File: src/rtl/lab3_vector_driver_if.sv
// Bus between the lab3 vector driver and the complex-gate under test plus its
// status consumer. The master side is the driver itself.
interface lab3_vector_driver_if #(
  parameter int ERR_W = 7
);
  logic             start;
  logic [5:0]       dut_in;
  logic             dut_y;
  logic             busy;
  logic             done;
  logic             pass;
  logic [ERR_W-1:0] err_count;
  logic [5:0]       first_fail_vec;
  logic             first_fail_valid;

  modport master (
    input  start, dut_y,
    output dut_in, busy, done, pass, err_count, first_fail_vec, first_fail_valid
  );

  modport slave (
    output start, dut_y,
    input  dut_in, busy, done, pass, err_count, first_fail_vec, first_fail_valid
  );
endinterface

File: src/rtl/lab3_vector_driver.sv
// Exhaustive stimulus/checker for the lab3 gate Y = ~((A|B) & ((C&D)|(E&F))):
// walks all 64 input codes, settles each, samples Y and tallies mismatches.
module lab3_vector_driver #(
  parameter int SETTLE_CYCLES = 2,
  parameter int ERR_W         = 7
) (
  input  logic                 clk,
  input  logic                 rst_n,
  lab3_vector_driver_if.master bus
);

  if (SETTLE_CYCLES < 1 || SETTLE_CYCLES > 255) begin : g_bad_settle
    $error("SETTLE_CYCLES must lie in 1..255");
  end

  typedef enum logic [1:0] {
    IDLE   = 2'd0,
    DRIVE  = 2'd1,
    SAMPLE = 2'd2,
    DONE   = 2'd3
  } state_e;

  localparam logic [7:0]       SETTLE_LAST = 8'(SETTLE_CYCLES - 1);
  localparam logic [ERR_W-1:0] ERR_MAX     = '1;

  state_e           state_q, state_d;
  logic [5:0]       vec_q, vec_d;
  logic [7:0]       settle_q, settle_d;
  logic [ERR_W-1:0] err_q, err_d;
  logic [5:0]       ffv_q, ffv_d;
  logic             ffok_q, ffok_d;

  function automatic logic golden(input logic [5:0] v);
    return ~((v[5] | v[4]) & ((v[3] & v[2]) | (v[1] & v[0])));
  endfunction

  function automatic logic [ERR_W-1:0] sat_inc(input logic [ERR_W-1:0] c);
    return (c == ERR_MAX) ? c : c + ERR_W'(1);
  endfunction

  always_comb begin
    state_d  = state_q;
    vec_d    = vec_q;
    settle_d = settle_q;
    err_d    = err_q;
    ffv_d    = ffv_q;
    ffok_d   = ffok_q;
    case (state_q)
      IDLE, DONE: begin
        if (bus.start) begin
          state_d  = DRIVE;
          vec_d    = 6'd0;
          settle_d = 8'd0;
          err_d    = '0;
          ffv_d    = 6'd0;
          ffok_d   = 1'b0;
        end
      end
      DRIVE: begin
        settle_d = settle_q + 8'd1;
        if (settle_q == SETTLE_LAST) state_d = SAMPLE;
      end
      SAMPLE: begin
        if (bus.dut_y != golden(vec_q)) begin
          err_d = sat_inc(err_q);
          if (!ffok_q) begin
            ffok_d = 1'b1;
            ffv_d  = vec_q;
          end
        end
        // Last code ends the sweep; the counter is never allowed to wrap to 0.
        if (vec_q == 6'd63) begin
          state_d = DONE;
        end else begin
          vec_d    = vec_q + 6'd1;
          settle_d = 8'd0;
          state_d  = DRIVE;
        end
      end
      default: state_d = IDLE;
    endcase
  end

  always_ff @(posedge clk or negedge rst_n) begin
    if (!rst_n) begin
      state_q  <= IDLE;
      vec_q    <= 6'd0;
      settle_q <= 8'd0;
      err_q    <= '0;
      ffv_q    <= 6'd0;
      ffok_q   <= 1'b0;
    end else begin
      state_q  <= state_d;
      vec_q    <= vec_d;
      settle_q <= settle_d;
      err_q    <= err_d;
      ffv_q    <= ffv_d;
      ffok_q   <= ffok_d;
    end
  end

  // vec_q already reads 0 in IDLE and 63 in DONE, so it drives the gate directly.
  assign bus.dut_in           = vec_q;
  assign bus.busy             = (state_q == DRIVE) || (state_q == SAMPLE);
  assign bus.done             = (state_q == DONE);
  assign bus.pass             = (state_q == DONE) && (err_q == '0);
  assign bus.err_count        = err_q;
  assign bus.first_fail_vec   = ffv_q;
  assign bus.first_fail_valid = ffok_q;

endmodule

File: src/flat_wrapper.sv
// flat-port wrapper written by rule: the top's interface ports become plain ports
module lab3_vector_driver_flat 
#(
  parameter int SETTLE_CYCLES = 2,
  parameter int ERR_W         = 7
)
  (clk, rst_n, bus_start, bus_dut_y, bus_dut_in, bus_busy, bus_done, bus_pass, bus_err_count, bus_first_fail_vec, bus_first_fail_valid);
  lab3_vector_driver_if #(.ERR_W(ERR_W)) bus_i ();
  input  logic clk;
  input  logic rst_n;
  input wire logic [$bits(bus_i.start)-1:0] bus_start;
  input wire logic [$bits(bus_i.dut_y)-1:0] bus_dut_y;
  output wire logic [$bits(bus_i.dut_in)-1:0] bus_dut_in;
  output wire logic [$bits(bus_i.busy)-1:0] bus_busy;
  output wire logic [$bits(bus_i.done)-1:0] bus_done;
  output wire logic [$bits(bus_i.pass)-1:0] bus_pass;
  output wire logic [$bits(bus_i.err_count)-1:0] bus_err_count;
  output wire logic [$bits(bus_i.first_fail_vec)-1:0] bus_first_fail_vec;
  output wire logic [$bits(bus_i.first_fail_valid)-1:0] bus_first_fail_valid;
  assign bus_i.start = bus_start;
  assign bus_i.dut_y = bus_dut_y;
  assign bus_dut_in = bus_i.dut_in;
  assign bus_busy = bus_i.busy;
  assign bus_done = bus_i.done;
  assign bus_pass = bus_i.pass;
  assign bus_err_count = bus_i.err_count;
  assign bus_first_fail_vec = bus_i.first_fail_vec;
  assign bus_first_fail_valid = bus_i.first_fail_valid;
  lab3_vector_driver #(.SETTLE_CYCLES(SETTLE_CYCLES), .ERR_W(ERR_W)) u_core (.clk(clk), .rst_n(rst_n), .bus(bus_i));
endmodule
File: config.mk
export PLATFORM = ihp-sg13g2
export DESIGN_NAME = lab3_vector_driver_flat
export DESIGN_NICKNAME = d
export VERILOG_FILES = /design/src/rtl/lab3_vector_driver_if.sv /design/src/rtl/lab3_vector_driver.sv /design/src/flat_wrapper.sv
export SDC_FILE = /design/constraint.sdc
export NUM_CORES = 1
export LEC_CHECK = 0
export BUFFER_PORTS_ARGS = -buffer_cell sg13g2_buf_2
export CAP_MARGIN = 10
export CORE_MARGIN = 20
export CORE_UTILIZATION = 56
export CTS_CLUSTER_SIZE = 7
export DETAILED_ROUTE_END_ITERATION = 10
export GPL_TIMING_DRIVEN = 0
export PLACE_DENSITY = 0.8
export SKIP_CTS_REPAIR_TIMING = 1
export SYNTH_ARGS = -nofsm -noshare
export SYNTH_HDL_FRONTEND = slang
export SYNTH_SLANG_ARGS = --single-unit
File: constraint.sdc
create_clock -name clk -period 1.2 [get_ports clk]
set_input_delay 0.18 -clock clk [delete_from_list [all_inputs] [get_ports clk]]
set_output_delay 0.18 -clock clk [all_outputs]
set_load 0.05 [all_outputs]
# Yosys cells after proc, flatten, opt, wreduce, memory -nomap -nowiden
# Index checks and enable logic that the tools add are counted.
totals:
  register_bits: 30
  latchBits: 0
  mem_bits_rw: 0
  mem_bits_ro: 0
  input_bits: 4
  output_inout_bits: 23
  elab_cells: 60
  n_memories: 0
op_classes:
  addsub: 3
  mul: 0
  div_mod_pow: 0
  order_cmp: 0
  eq_ne: 13
  n_shift: 0
  muxes: 20
  bitwise_logic: 6
  n_reduce_logical: 12
ops:
  columns: ["operator", "n"]
  rows:
  - ["2-to-1 mux 6 bit", 4]
  - ["case mux 6 bit (2 select lines)", 2]
  - ["case mux 8 bit (3 select lines)", 1]
  - ["2-to-1 mux 7 bit", 3]
  - ["2-to-1 mux 8 bit", 2]
  - ["case mux 7 bit (2 select lines)", 1]
  - ["adder 8 x 1 -> 8 bit, second input constant", 1]
  - ["== test 8 x 1 -> 1 bit, second input constant", 1]
  - ["inequality test 2 bit, second input constant", 4]
  - ["AND reduction 4 bit", 2]
  - ["adder 7 x 1 -> 7 bit, second input constant", 1]
  - ["== test 7 bit, second input constant", 1]
  - ["logical NOT 7 bit", 1]
  - ["adder 6 x 1 -> 6 bit, second input constant", 1]
  - ["== test 6 bit, second input constant", 1]
  - ["2-to-1 mux 2 bit", 3]
  - ["case mux 2 bit (3 select lines)", 1]
  - ["AND reduction 3 bit", 2]
  - ["== test 2 bit, second input constant", 2]
  - ["inequality test 2 x 1 -> 1 bit, second input constant", 2]
  - ["AND reduction 2 bit", 2]
  - ["bitwise AND 1 bit", 3]
  - ["== test 2 x 1 -> 1 bit, second input constant", 1]
  - ["logical NOT 2 bit", 1]
  - ["9 further kinds", 11]

# Longest topological paths before layout
# Gate-level depths: netlist (run 1).
depth:
  ltp_word: 7
  depth_mapped: 7
  depth_no_buf: 5

# Least setup slack after synthesis (run 1)
# Ideal clock, no wire load.
synth_timing:
  kind: "register to output"
  start: "register u_core.state_q[0]"
  end: "output port bus_pass"
  t_arrival_ns: 1.266
  required_time_ns: 1.020
  setup_slack_ns: -0.246
  path_stages_with_launch: 5
  path_buffers: 1
  cell_sequence: "dfrbpq_1 > buf_4 > and2_1 > nand2_1 > nor4_1"
synth_via:
  elab_chain_cells: 2
synth_rtl:
  columns: ["element", "line_no", "rtl"]
  rows:
  - ["from (decl)", "lab3_vector_driver.sv:26", "state_e state_q, state_d;"]
  - ["from (signal assigned)", "lab3_vector_driver.sv:93", "state_q <= state_d;"]
  - ["== test 2 bit", null, null]
  - ["named net bus_done", "flat_wrapper.sv:15", "output wire logic [$bits(bus_i.done)-1:0] bus_done;"]
  - ["logical AND 1 bit", "lab3_vector_driver.sv:106", "assign bus.pass = (state_q == DONE) && (err_q == '0);"]
  - ["to (decl)", "flat_wrapper.sv:16", "output wire logic [$bits(bus_i.pass)-1:0] bus_pass;"]
# The timed path passes the listed nets, and every way through them passes these cells.

# Worst setup path in the final report (run 1)
layout_timing:
  start: "register u_core.vec_q[0] (netlist: u_core.bus.dut_in[0])"
  end: "register u_core.ffv_q[1] (netlist: u_core.bus.first_fail_vec[1])"
layout_via:
  elab_chain_cells: 7
layout_rtl:
  columns: ["element", "line_no", "rtl"]
  rows:
  - ["from (decl)", "lab3_vector_driver.sv:27", "logic [5:0] vec_q, vec_d;"]
  - ["from (signal assigned)", "lab3_vector_driver.sv:94", "vec_q <= vec_d;"]
  - ["bitwise AND 1 bit", "lab3_vector_driver.sv:34", "return ~((v[5] | v[4]) & ((v[3] & v[2]) | (v[1] & v[0])));"]
  - ["OR 1 bit", "lab3_vector_driver.sv:34", null]
  - ["bitwise AND 1 bit", "lab3_vector_driver.sv:34", null]
  - ["inverter 1 bit", "lab3_vector_driver.sv:34", null]
  - ["inequality test 1 bit", "lab3_vector_driver.sv:64", "if (bus.dut_y != golden(vec_q)) begin"]
  - ["inequality test 2 x 1 -> 1 bit (no source line)", null, null]
  - ["AND reduction 4 bit (no source line)", null, null]
  - ["to (signal assigned)", "lab3_vector_driver.sv:97", "ffv_q <= ffv_d;"]
  - ["to (decl)", "lab3_vector_driver.sv:30", "logic [5:0] ffv_q, ffv_d;"]
# No other way between the ends.
# A chain may end at the register's enable or synchronous reset.

==> results of run 1 <==
==> metrics by stage <==
| step | instance area, µm² | power (W) | hold slack [ns] | setup slack [ns] | TNS [ns] |
|---|---|---|---|---|---|
| CTS | 3460 | 0.00316 | 0.190 | -0.181 | -2.60 |
| detailed placement | 3300 | 0.00260 | 0.302 | -0.155 | -1.80 |
| floorplan | 2970 | 0.00232 | 0.277 | 0.00777 | 0 |
| global placement | 3200 | 0.00253 | 0.297 | -0.0416 | -0.261 |
| global route | 3790 | 0.00364 | 0.192 | -0.0731 | -0.798 |
| finish | 3790 | 0.00347 | 0.212 | -0.00907 | -0.0166 |
==> worst paths after layout <==
kind | from | to | slack (ns)
setup / recovery | u_core.bus.dut_in[0] | u_core.bus.first_fail_vec[1] | -0.009
hold / removal | bus_start | u_core.state_q[0] | 0.21
setup reg to reg | u_core.bus.dut_in[0] | u_core.bus.first_fail_vec[1] | -0.009
hold reg to reg | u_core.bus.first_fail_vec[2] | u_core.bus.first_fail_vec[2] | 0.31
max in group asynchronous | rst_n | u_core.settle_q[0] | 0.62
min in group asynchronous | rst_n | u_core.bus.first_fail_vec[5] | 0.27
==> kinds of logic after synthesis <==
logic type	Yosys count	share of synthesized area (%)
flops	30	49.9
buf+inv	23	5.05
xor+xnor	3	1.48
simple gates	82	26.4
compound gates	48	17.1
==> placed cells by master (no fill, tap or decap), types with 3 or more instances in the layout <==
| master | synthesis | routed |
|---|---|---|
| sg13g2_buf_1 | 4 | 29 |
| sg13g2_buf_2 | 2 | 28 |
| sg13g2_dfrbpq_1 | 30 | 23 |
| sg13g2_inv_1 | 16 | 18 |
| sg13g2_o21ai_1 | 18 | 18 |
| sg13g2_nor2_1 | 13 | 13 |
| sg13g2_buf_4 | 1 | 13 |
| sg13g2_a21o_1 | 12 | 12 |
| sg13g2_a21oi_1 | 10 | 10 |
| sg13g2_nand2b_1 | 8 | 8 |
| sg13g2_nand2_1 | 9 | 7 |
| sg13g2_dfrbpq_2 | 0 | 7 |
| sg13g2_buf_8 | 0 | 6 |
| sg13g2_nor2b_1 | 7 | 6 |
| sg13g2_nand4_1 | 6 | 6 |
| sg13g2_nand3_1 | 6 | 6 |
| sg13g2_nor3_1 | 7 | 6 |
| sg13g2_and2_1 | 8 | 6 |
| sg13g2_a22oi_1 | 5 | 5 |
| sg13g2_and3_1 | 6 | 5 |
| sg13g2_a221oi_1 | 3 | 3 |
| sg13g2_and4_1 | 4 | 3 |
==> final cells by class <==
class	instances	area share [%]
sequential	30	39.1
multi-input combinational	133	36.2
timing repair buffer	59	16.4
clock buffer	12	4.02
inverter	16	2.30
buffer	6	1.72
clock inverter	2	0.287
==> power by group <==
part	switching, W	internal, W
logic	0.000675	0.000540
registers	0.000113	0.00159
clock network	0.000241	0.000307
total	0.00103	0.00244
==> state kept, by name, indices dropped and copies added, names as in the netlist <==
signal / flops
u_core.settle_q: 8
u_core.bus.err_count: 7
u_core.bus.dut_in: 6
u_core.bus.first_fail_vec: 6
u_core.state_q: 2
u_core.bus.first_fail_valid: 1
==> cell usage after synthesis, drive strengths merged, types with 3 or more instances <==
master	number	area share, %
and4	4	2.0
a221oi	3	1.5
nor3	7	2.2
and2	8	2.5
nand4	6	2.2
nor2b	7	2.2
nand2	9	2.2
a22oi	5	1.8
o21ai	18	5.5
nor4	4	1.5
buf	7	2.1
a21o	12	5.2
nand2b	8	2.5
nand3	6	1.8
nor2	13	3.2
and3	6	2.6
dfrbpq	30	50
inv	16	3.0
a21oi	10	3.1
==> routing by layer <==
metal	part of all wire, %	GRT usage, %	wire, µm	up-vias
Metal2	52	17.4	3220	751
Metal5	0.37	0	23	-
Metal1	-	-	-	821
Metal3	41	9.87	2570	76
Metal4	6.1	0.232	378	2
==> worst max-delay path: cells and delay by family (launching register included) <==
family / cells / cell delay, ns
AOI/OAI and AO/OA: 3 / 0.36
buffers and inverters: 2 / 0.19
DFF: 1 / 0.20
and+or+nand+nor: 2 / 0.33
==> results.yml, run 1 <==
logic_synthesis:
  synth.yosys.seq_area_share_pct: 49.9
  flip_flop_and_latch_count_after_synthesis: 30
  synthesis.yosys.warnings: 1
  syn_avg_cell_area_um2: 15.8
  synthFlopType: "sg13g2_dfrbpq_1"
  ys_types: 27
  mappedNetlistArea_um2: 2940
  synth_nets: 190
  syn-instance-count: 186
critical_path:
  crit_slowest_cell: "sg13g2_and4_2"
  worst_setup_path_start_kind: "register"
  worstPathArrival_ns: 1.31
  path_cells: "buf_8 > a22oi_1 > o21ai_1 > buf_1 > and4_2 > and2_1 > a21o_1"
  worst-r2r-cell-count: 7
  timing.critical_path.required_ns: 1.30
  end_kind: "register"
  worstSetupPathType: "register to register"
  critical_path.max_stage_delay_ns: 0.22
  peak_fanout_along_the_critical_path: 6
worst_hold_path:
  timing.hold.worst.class: "input pin to register"
  hold_path_depth: 3
cts:
  cts_tree: "done"
  numCtsBuffers: 9
  cts-root-buf: "sg13g2_buf_4"
  htreeDepth: 3
  cts.reportedPaths.clkPinSlew_ns: 0.04
  clock_sink_count: 30
  insertion_delay_ns: 0.22
  clock_buffer_depth: 2
layout:
  count_of_inserted_antenna_diode_cells: 0
  n_fill_cell: 191
  multi_input_comb_area_um2: 1370
  stdcell_count: 258
  final_layout_size_suffix_gt1_share_pct: 25.6
  net_count_of_the_finished_layout: 259
  syn2layout_area_growth_pct: 28.8
  final_core_util_pct: 77.4
  register_area_um2: 1480
place:
  dp_hpwl_mm: 4.29
  port-buffer-count: 26
  place.detailed.instances: 225
  gp_routability_congestion: 0.505
pwr:
  pwr_density_cell_nw_per_um2: 915
  ir_drop_worst_vdd_mv: 4.48
  p_leak_nw: 99.0
floorplan:
  floorplan.die_area_um2: 12700
  fp.coreArea_um2: 4900
  fp.dieH_um: 113
  initial_utilization_pct: 60.1
  core.rowCount: 18
  dieWidth_um: 113
  taps: 0
  io_count: 27
outcome:
  run_status: "finished, violations left"
  failing_checks: "setup timing"
global_routing:
  grt_overflow: 0
  antenna_found_initial: 0
  maximum_number_of_pins_on_one_net_before_global_route_repair: 9
  global_route_wire_length_before_repair_mm: 9.15
  groute.usage.overall_pct: 6.61
  number_of_global_route_vias_before_repair: 1505
timing:
  max_freq_mhz: 827
  final.period_utilization_pct: 101
  max_slew_margin_pct: 90.0
  postLayoutSetupSlackWorst_ns: -0.00907
  worst_pin_slew_ns: 0.251
  setup_repair_after_global_routing_missed_its_margin: "true"
  finalHoldViolCount: 0
  setup_viol_count_final: 4
  final-max-slew-violation-count: 0
  worst_clock_skew_ns: 0.00838
  layout_min_cycle_time_ns: 1.21
  fanout_violations: 0
route:
  routedWlPerCell_um: 24.0
  first_iter_violations: 142
  vias_per_cell: 6.40
  route.antenna.remaining_nets: 0
  num_vias: 1650
  detail_route.drc_violations: 0
  dr.pass1.iters: 4
  routed_wl_mm: 6.20
run:
  timing.max_cap.violations: 0
(Power assumes the default switching activity.)
==> inputs of run 2 (changes only) <==
Settings changed: CORE_UTILIZATION 56 to 60, PLACE_DENSITY 0.8 to 0.85.
Clock period 1.2 ns to 1.5 ns, I/O delays scaled along.
==> run 2 against run 1 <==
The run now ends clean. Cell count shrank 8.5%. Non-clock buffer count decreased by 19. First-iteration DRC count decreased by 7.7%. Via count decreased by 5.0%. Wire length is 5.2% lower. Clock power down 24%. Critical path type unchanged.
==> results.yml, run 2 (synthesis gave the netlist of run 1 again) <==
outcome:
  run_status: "completed"
route:
  routedWlPerCell_um: 24.9
  routed_wl_mm: 5.87
  wl_metal2_mm: 2.90
  detail_route.drc_violations: 0
  dr.pass1.iters: 4
  first_iter_violations: 131
  metal4WireLength_um: 449
  route.antenna.remaining_nets: 0
  num_vias: 1568
  wl_metal3_mm: 2.52
  vias_per_cell: 6.64
timing:
  setup_repair_after_global_routing_missed_its_margin: "false"
  setup_viol_count_final: 0
  layout_min_cycle_time_ns: 1.39
  tns_ns: 0
  max_slew_margin_pct: 88.3
  fanout_violations: 0
  finalHoldWorstSlack_ns: 0.238
  worst_clock_skew_ns: 0.00441
  worst_pin_slew_ns: 0.294
  final.period_utilization_pct: 92.8
  final-max-slew-violation-count: 0
  finalHoldViolCount: 0
  max_freq_mhz: 718
critical_path:
  path_cells: "buf_1 > a22oi_1 > o21ai_1 > and3_1 > nand3_1 > a221oi_1"
  crit_slowest_cell: "sg13g2_o21ai_1"
  timing.critical_path.required_ns: 1.57
  worst-r2r-cell-count: 6
  worstPathArrival_ns: 1.47
  critical_path.max_stage_delay_ns: 0.28
  worstSetupPathType: "register to register"
  worst_setup_path_start_kind: "register"
  end_kind: "register"
  crit_buf_inv: 1
  cp_top_family: "compound AO/OA/AOI/OAI gates"
  timing.rr.end: "u_core.bus.err_count[4]"
  reg2reg_setup_slack_ns: 0.11
  regToRegStartpoint: "u_core.bus.dut_in[0]"
  peak_fanout_along_the_critical_path: 8
layout:
  final_layout_size_suffix_gt1_share_pct: 16.9
  most-common-layout-cells: "sg13g2_dfrbpq_1, sg13g2_buf_2, sg13g2_inv_1, sg13g2_o21ai_1, sg13g2_buf_1"
  net_count_of_the_finished_layout: 240
  largest_register_ffs: 8
  syn2layout_area_growth_pct: 16.1
  count_of_inserted_antenna_diode_cells: 0
  leading_cell_type_in_the_layout_fill_and_taps_excluded: "sg13g2_dfrbpq_1"
  n_fill_cell: 197
  top_register: "u_core.settle_q"
cts:
  clock_buffer_depth: 2
  clock_sink_count: 30
  cts-root-buf: "sg13g2_buf_4"
  cts_tree: "done"
  insertion_delay_ns: 0.22
  numCtsBuffers: 9
  htreeDepth: 3
  cts.reportedPaths.clkPinSlew_ns: 0.04
pwr:
  intPower_w: 0.00173
  comb_power_share_pct: 29.0
  power.share.sequential_pct: 54.3
  swShare_pct: 30.4
  p_sw_w: 0.000758
  p_leak_nw: 86.2
  ir_drop_worst_vdd_mv: 6.43
  pwr_density_cell_nw_per_um2: 729
  share_clk_of_total_power_pct: 16.7
global_routing:
  groute.usage.overall_pct: 7.10
  antenna_found_initial: 0
  maximum_number_of_pins_on_one_net_before_global_route_repair: 9
  number_of_global_route_vias_before_repair: 1499
  grt_overflow: 0
  global_route_wire_length_before_repair_mm: 9.44
worst_hold_path:
  min_from: "bus_start"
  timing.hold.worst.class: "input pin to register"
  hold_path_depth: 3
  holdPathEnd: "u_core.state_q[0]"
floorplan:
  fp.dieH_um: 110
  core.rowCount: 17
  taps: 0
  fp.coreArea_um2: 4470
  io_count: 27
  initial_utilization_pct: 65.8
  floorplan.die_area_um2: 12100
  dieWidth_um: 110
place:
  port-buffer-count: 26
  gp_routability_congestion: 0.512
  dp_hpwl_mm: 4.57
run:
  timing.max_cap.violations: 0
==> run 2: changes by cell type in the layout (fill, tap and decap cells not counted), sizes merged <==
| cell | change |
|---|---|
| buf | -22 |
==> run 2: worst max path at each step <==
| stage | startpoint | end | slack, ns | cells past startpoint |
|---|---|---|---|---|
| 2_1_floorplan | u_core.state_q[0] | bus_pass | 0.009 | 4 |
| 3_3_place_gp | u_core.bus.dut_in[0] | u_core.bus.err_count[5] | 0.25 | 5 |
| 3_5_place_dp | u_core.bus.dut_in[0] | u_core.bus.err_count[4] | 0.14 | 6 |
| 4_1_cts | u_core.state_q[1] | bus_busy | 0.07 | 7 |
| 5_1_grt | u_core.state_q[0] | bus_pass | 0.002 | 6 |
| 6_report | u_core.bus.dut_in[0] | u_core.bus.err_count[4] | 0.11 | 6 |
==> run 2: power groups by stage <==
stage | Combinational (W) | Sequential [W] | Clock [W]
finish | 0.000723 | 0.00135 | 0.000415
global route | 0.000791 | 0.00137 | 0.000461
CTS | 0.000720 | 0.00135 | 0.000427
detailed placement | 0.000720 | 0.00136 | 0
global placement | 0.000648 | 0.00137 | 0
floorplan | 0.000399 | 0.00145 | 0
==> run 2: area by class of cell <==
class / count / area (µm²) / share of cell area (%)
Buffer: 7 / 61.7 / 1.80
Sequential cell: 30 / 1470 / 43.0
Clock buffer: 9 / 131 / 3.82
Multi-Input combinational cell: 133 / 1330 / 38.8
Clock inverter: 2 / 10.9 / 0.318
Inverter: 16 / 87.1 / 2.55
Timing Repair Buffer: 39 / 332 / 9.71
==> run 2: metal layers <==
metal | vias up | share of wire (%) | global-route usage, %
Metal5 | - | 0 | 0
Metal1 | 782 | - | -
Metal2 | 705 | 49 | 18.8
Metal3 | 81 | 43 | 10.4
Metal4 | 0 | 7.6 | 0.275
==> run 2: worst reg2reg max path: cells and delay by family, from the launching register on <==
kind / cells / stage delay, ns
AND/OR/NAND/NOR: 2 / 0.35
AO/OA/AOI/OAI: 3 / 0.56
flip-flops: 1 / 0.18
buffers and inverters: 1 / 0.16
==> run 2: per-stage QoR <==
stage	instance area, µm²	total power, W	setup slack, ns	instances	util, %
after floorplan	2940	0.00185	0.00940	186	-
after global placement	3180	0.00202	0.253	212	71.1
after detailed placement	3270	0.00208	0.139	225	73.2
after CTS	3420	0.00250	0.0661	236	76.4
after global routing	3420	0.00262	0.00207	236	76.4
final	3420	0.00249	0.108	236	76.4
==> inputs of run 3 (changes only) <==
Settings changed: PLACE_DENSITY 0.85 to 0.87.
==> run 3 against run 2 <==
Hold slack better by 0.0097 ns. Flip-flop and latch count unchanged. Register-to-register slack improved by 0.07 ns. Critical endpoint is now bus_busy. Fmax rose by 2.4%. Clock skew is 0.0020 ns higher. Largest power group unchanged. Clock power is 1% lower. Critical path depth is 1 higher. Non-clock buffer count up 2. Cell count is 0.85% higher. Largest cell class unchanged.
==> results.yml, run 3 (synthesis gave the netlist of run 1 again) <==
layout:
  n_fill_cell: 208
  syn2layout_area_growth_pct: 16.8
  largest_register_ffs: 8
  final_core_util_pct: 76.9
  count_of_inserted_antenna_diode_cells: 0
  leading_cell_type_in_the_layout_fill_and_taps_excluded: "sg13g2_buf_2"
  final_layout_size_suffix_gt1_share_pct: 18.1
  multi_input_comb_area_um2: 1330
  net_count_of_the_finished_layout: 242
  top_register: "u_core.settle_q"
  most-common-layout-cells: "sg13g2_buf_2, sg13g2_dfrbpq_1, sg13g2_inv_1, sg13g2_o21ai_1, sg13g2_buf_1"
  register_area_um2: 1470
pwr:
  intPower_w: 0.00174
  swShare_pct: 30.3
  pwr_density_cell_nw_per_um2: 726
  ir_drop_worst_vdd_mv: 6.08
  power.share.sequential_pct: 54.2
  p_leak_nw: 81.0
  comb_power_share_pct: 29.4
  share_clk_of_total_power_pct: 16.4
  p_sw_w: 0.000756
timing:
  fanout_violations: 0
  setup_viol_count_final: 0
  setup_repair_after_global_routing_missed_its_margin: "false"
  tns_ns: 0
  finalHoldViolCount: 0
  final-max-slew-violation-count: 0
  final.period_utilization_pct: 90.7
  max_freq_mhz: 735
  worst_pin_slew_ns: 0.249
  layout_min_cycle_time_ns: 1.36
  max_slew_margin_pct: 90.1
  finalHoldWorstSlack_ns: 0.248
  worst_clock_skew_ns: 0.00640
route:
  routed_wl_mm: 5.77
  route.antenna.remaining_nets: 0
  first_iter_violations: 126
  dr.pass1.iters: 4
  detail_route.drc_violations: 0
  vias_per_cell: 6.69
  wl_metal2_mm: 2.82
  num_vias: 1593
  metal4WireLength_um: 427
  routedWlPerCell_um: 24.2
  wl_metal3_mm: 2.51
cts:
  insertion_delay_ns: 0.22
  clock_sink_count: 30
  clock_buffer_depth: 2
  cts-root-buf: "sg13g2_buf_4"
  cts_tree: "done"
  htreeDepth: 3
  cts.reportedPaths.clkPinSlew_ns: 0.04
  numCtsBuffers: 9
floorplan:
  core.rowCount: 17
  fp.coreArea_um2: 4470
  fp.dieH_um: 110
  taps: 0
  io_count: 27
  dieWidth_um: 110
  initial_utilization_pct: 65.8
  floorplan.die_area_um2: 12100
outcome:
  run_status: "completed"
global_routing:
  maximum_number_of_pins_on_one_net_before_global_route_repair: 9
  grt_overflow: 0
  antenna_found_initial: 0
  global_route_wire_length_before_repair_mm: 9.22
  number_of_global_route_vias_before_repair: 1446
  groute.usage.overall_pct: 6.83
critical_path:
  timing.critical_path.required_ns: 1.27
  worstSetupPathType: "register to primary output"
  worst_setup_path_start_kind: "register"
  peak_fanout_along_the_critical_path: 8
  end_kind: "primary output"
  worstPathArrival_ns: 1.14
run:
  timing.max_cap.violations: 0
place:
  gp_routability_congestion: 0.512
  dp_hpwl_mm: 4.40
  port-buffer-count: 26
worst_hold_path:
  timing.hold.worst.class: "input pin to register"
-- run 3: changes by cell type in the layout (fill, tap and decap cells not counted), sizes merged --
cell	change
buf	+2
-- run 3: worst max-delay path, cell delays in order, from the launching register on --
cell,delay [ns]
sg13g2_dfrbpq_1,0.18
sg13g2_buf_2,0.08
sg13g2_buf_1,0.14
sg13g2_nand2b_1,0.11
sg13g2_buf_1,0.08
sg13g2_buf_2,0.12
sg13g2_nand2_1,0.06
sg13g2_buf_2,0.14
-- run 3: routing by layer --
layer	track usage (%)	up-vias	share of wire [%]
Metal5	0	-	0.26
Metal4	0	2	7.4
Metal3	10.2	83	43
Metal2	18.2	725	49
Metal1	-	783	-
-- run 3: power by group through the flow --
stage                     registers [W]  logic (W)  clock network, W
final                           0.00135   0.000734          0.000410
after global routing            0.00137   0.000805          0.000443
after CTS                       0.00135   0.000720          0.000412
after detailed placement        0.00136   0.000717                 0
after global placement          0.00137   0.000648                 0
after floorplan                 0.00145   0.000399                 0
-- run 3: worst paths after layout --
path / from / to / slack [ns] / depth (start not counted)
max: u_core.state_q[1] / bus_busy / 0.14 / 7
min: bus_start / u_core.state_q[0] / 0.25 / 3
max reg2reg: u_core.bus.dut_in[0] / u_core.bus.first_fail_vec[0] / 0.18 / 8
min reg2reg: u_core.bus.first_fail_vec[0] / u_core.bus.first_fail_vec[0] / 0.31 / 1
max in group asynchronous: rst_n / u_core.bus.dut_in[1] / 0.76 / 3
min in group asynchronous: rst_n / u_core.bus.first_fail_vec[4] / 0.42 / 2
-- run 3: final cells by class --
type                            instances  area share, %
Inverter                               16           2.53
Sequential cell                        30           42.7
Multi-Input combinational cell        133           38.6
Clock buffer                            9           3.80
Buffer                                  7           1.79
Timing Repair Buffer                   41           10.2
Clock inverter                          2          0.317
-- run 3: through the flow --
step           power [W]  instances  setup WS [ns]  area (µm²)
2_1_floorplan    0.00185        186        0.00940        2940
3_3_place_gp     0.00202        212          0.240        3180
3_5_place_dp     0.00208        224         0.0920        3270
4_1_cts          0.00248        235         0.0786        3410
5_1_grt          0.00262        238         0.0286        3440
6_report         0.00250        238          0.140        3440
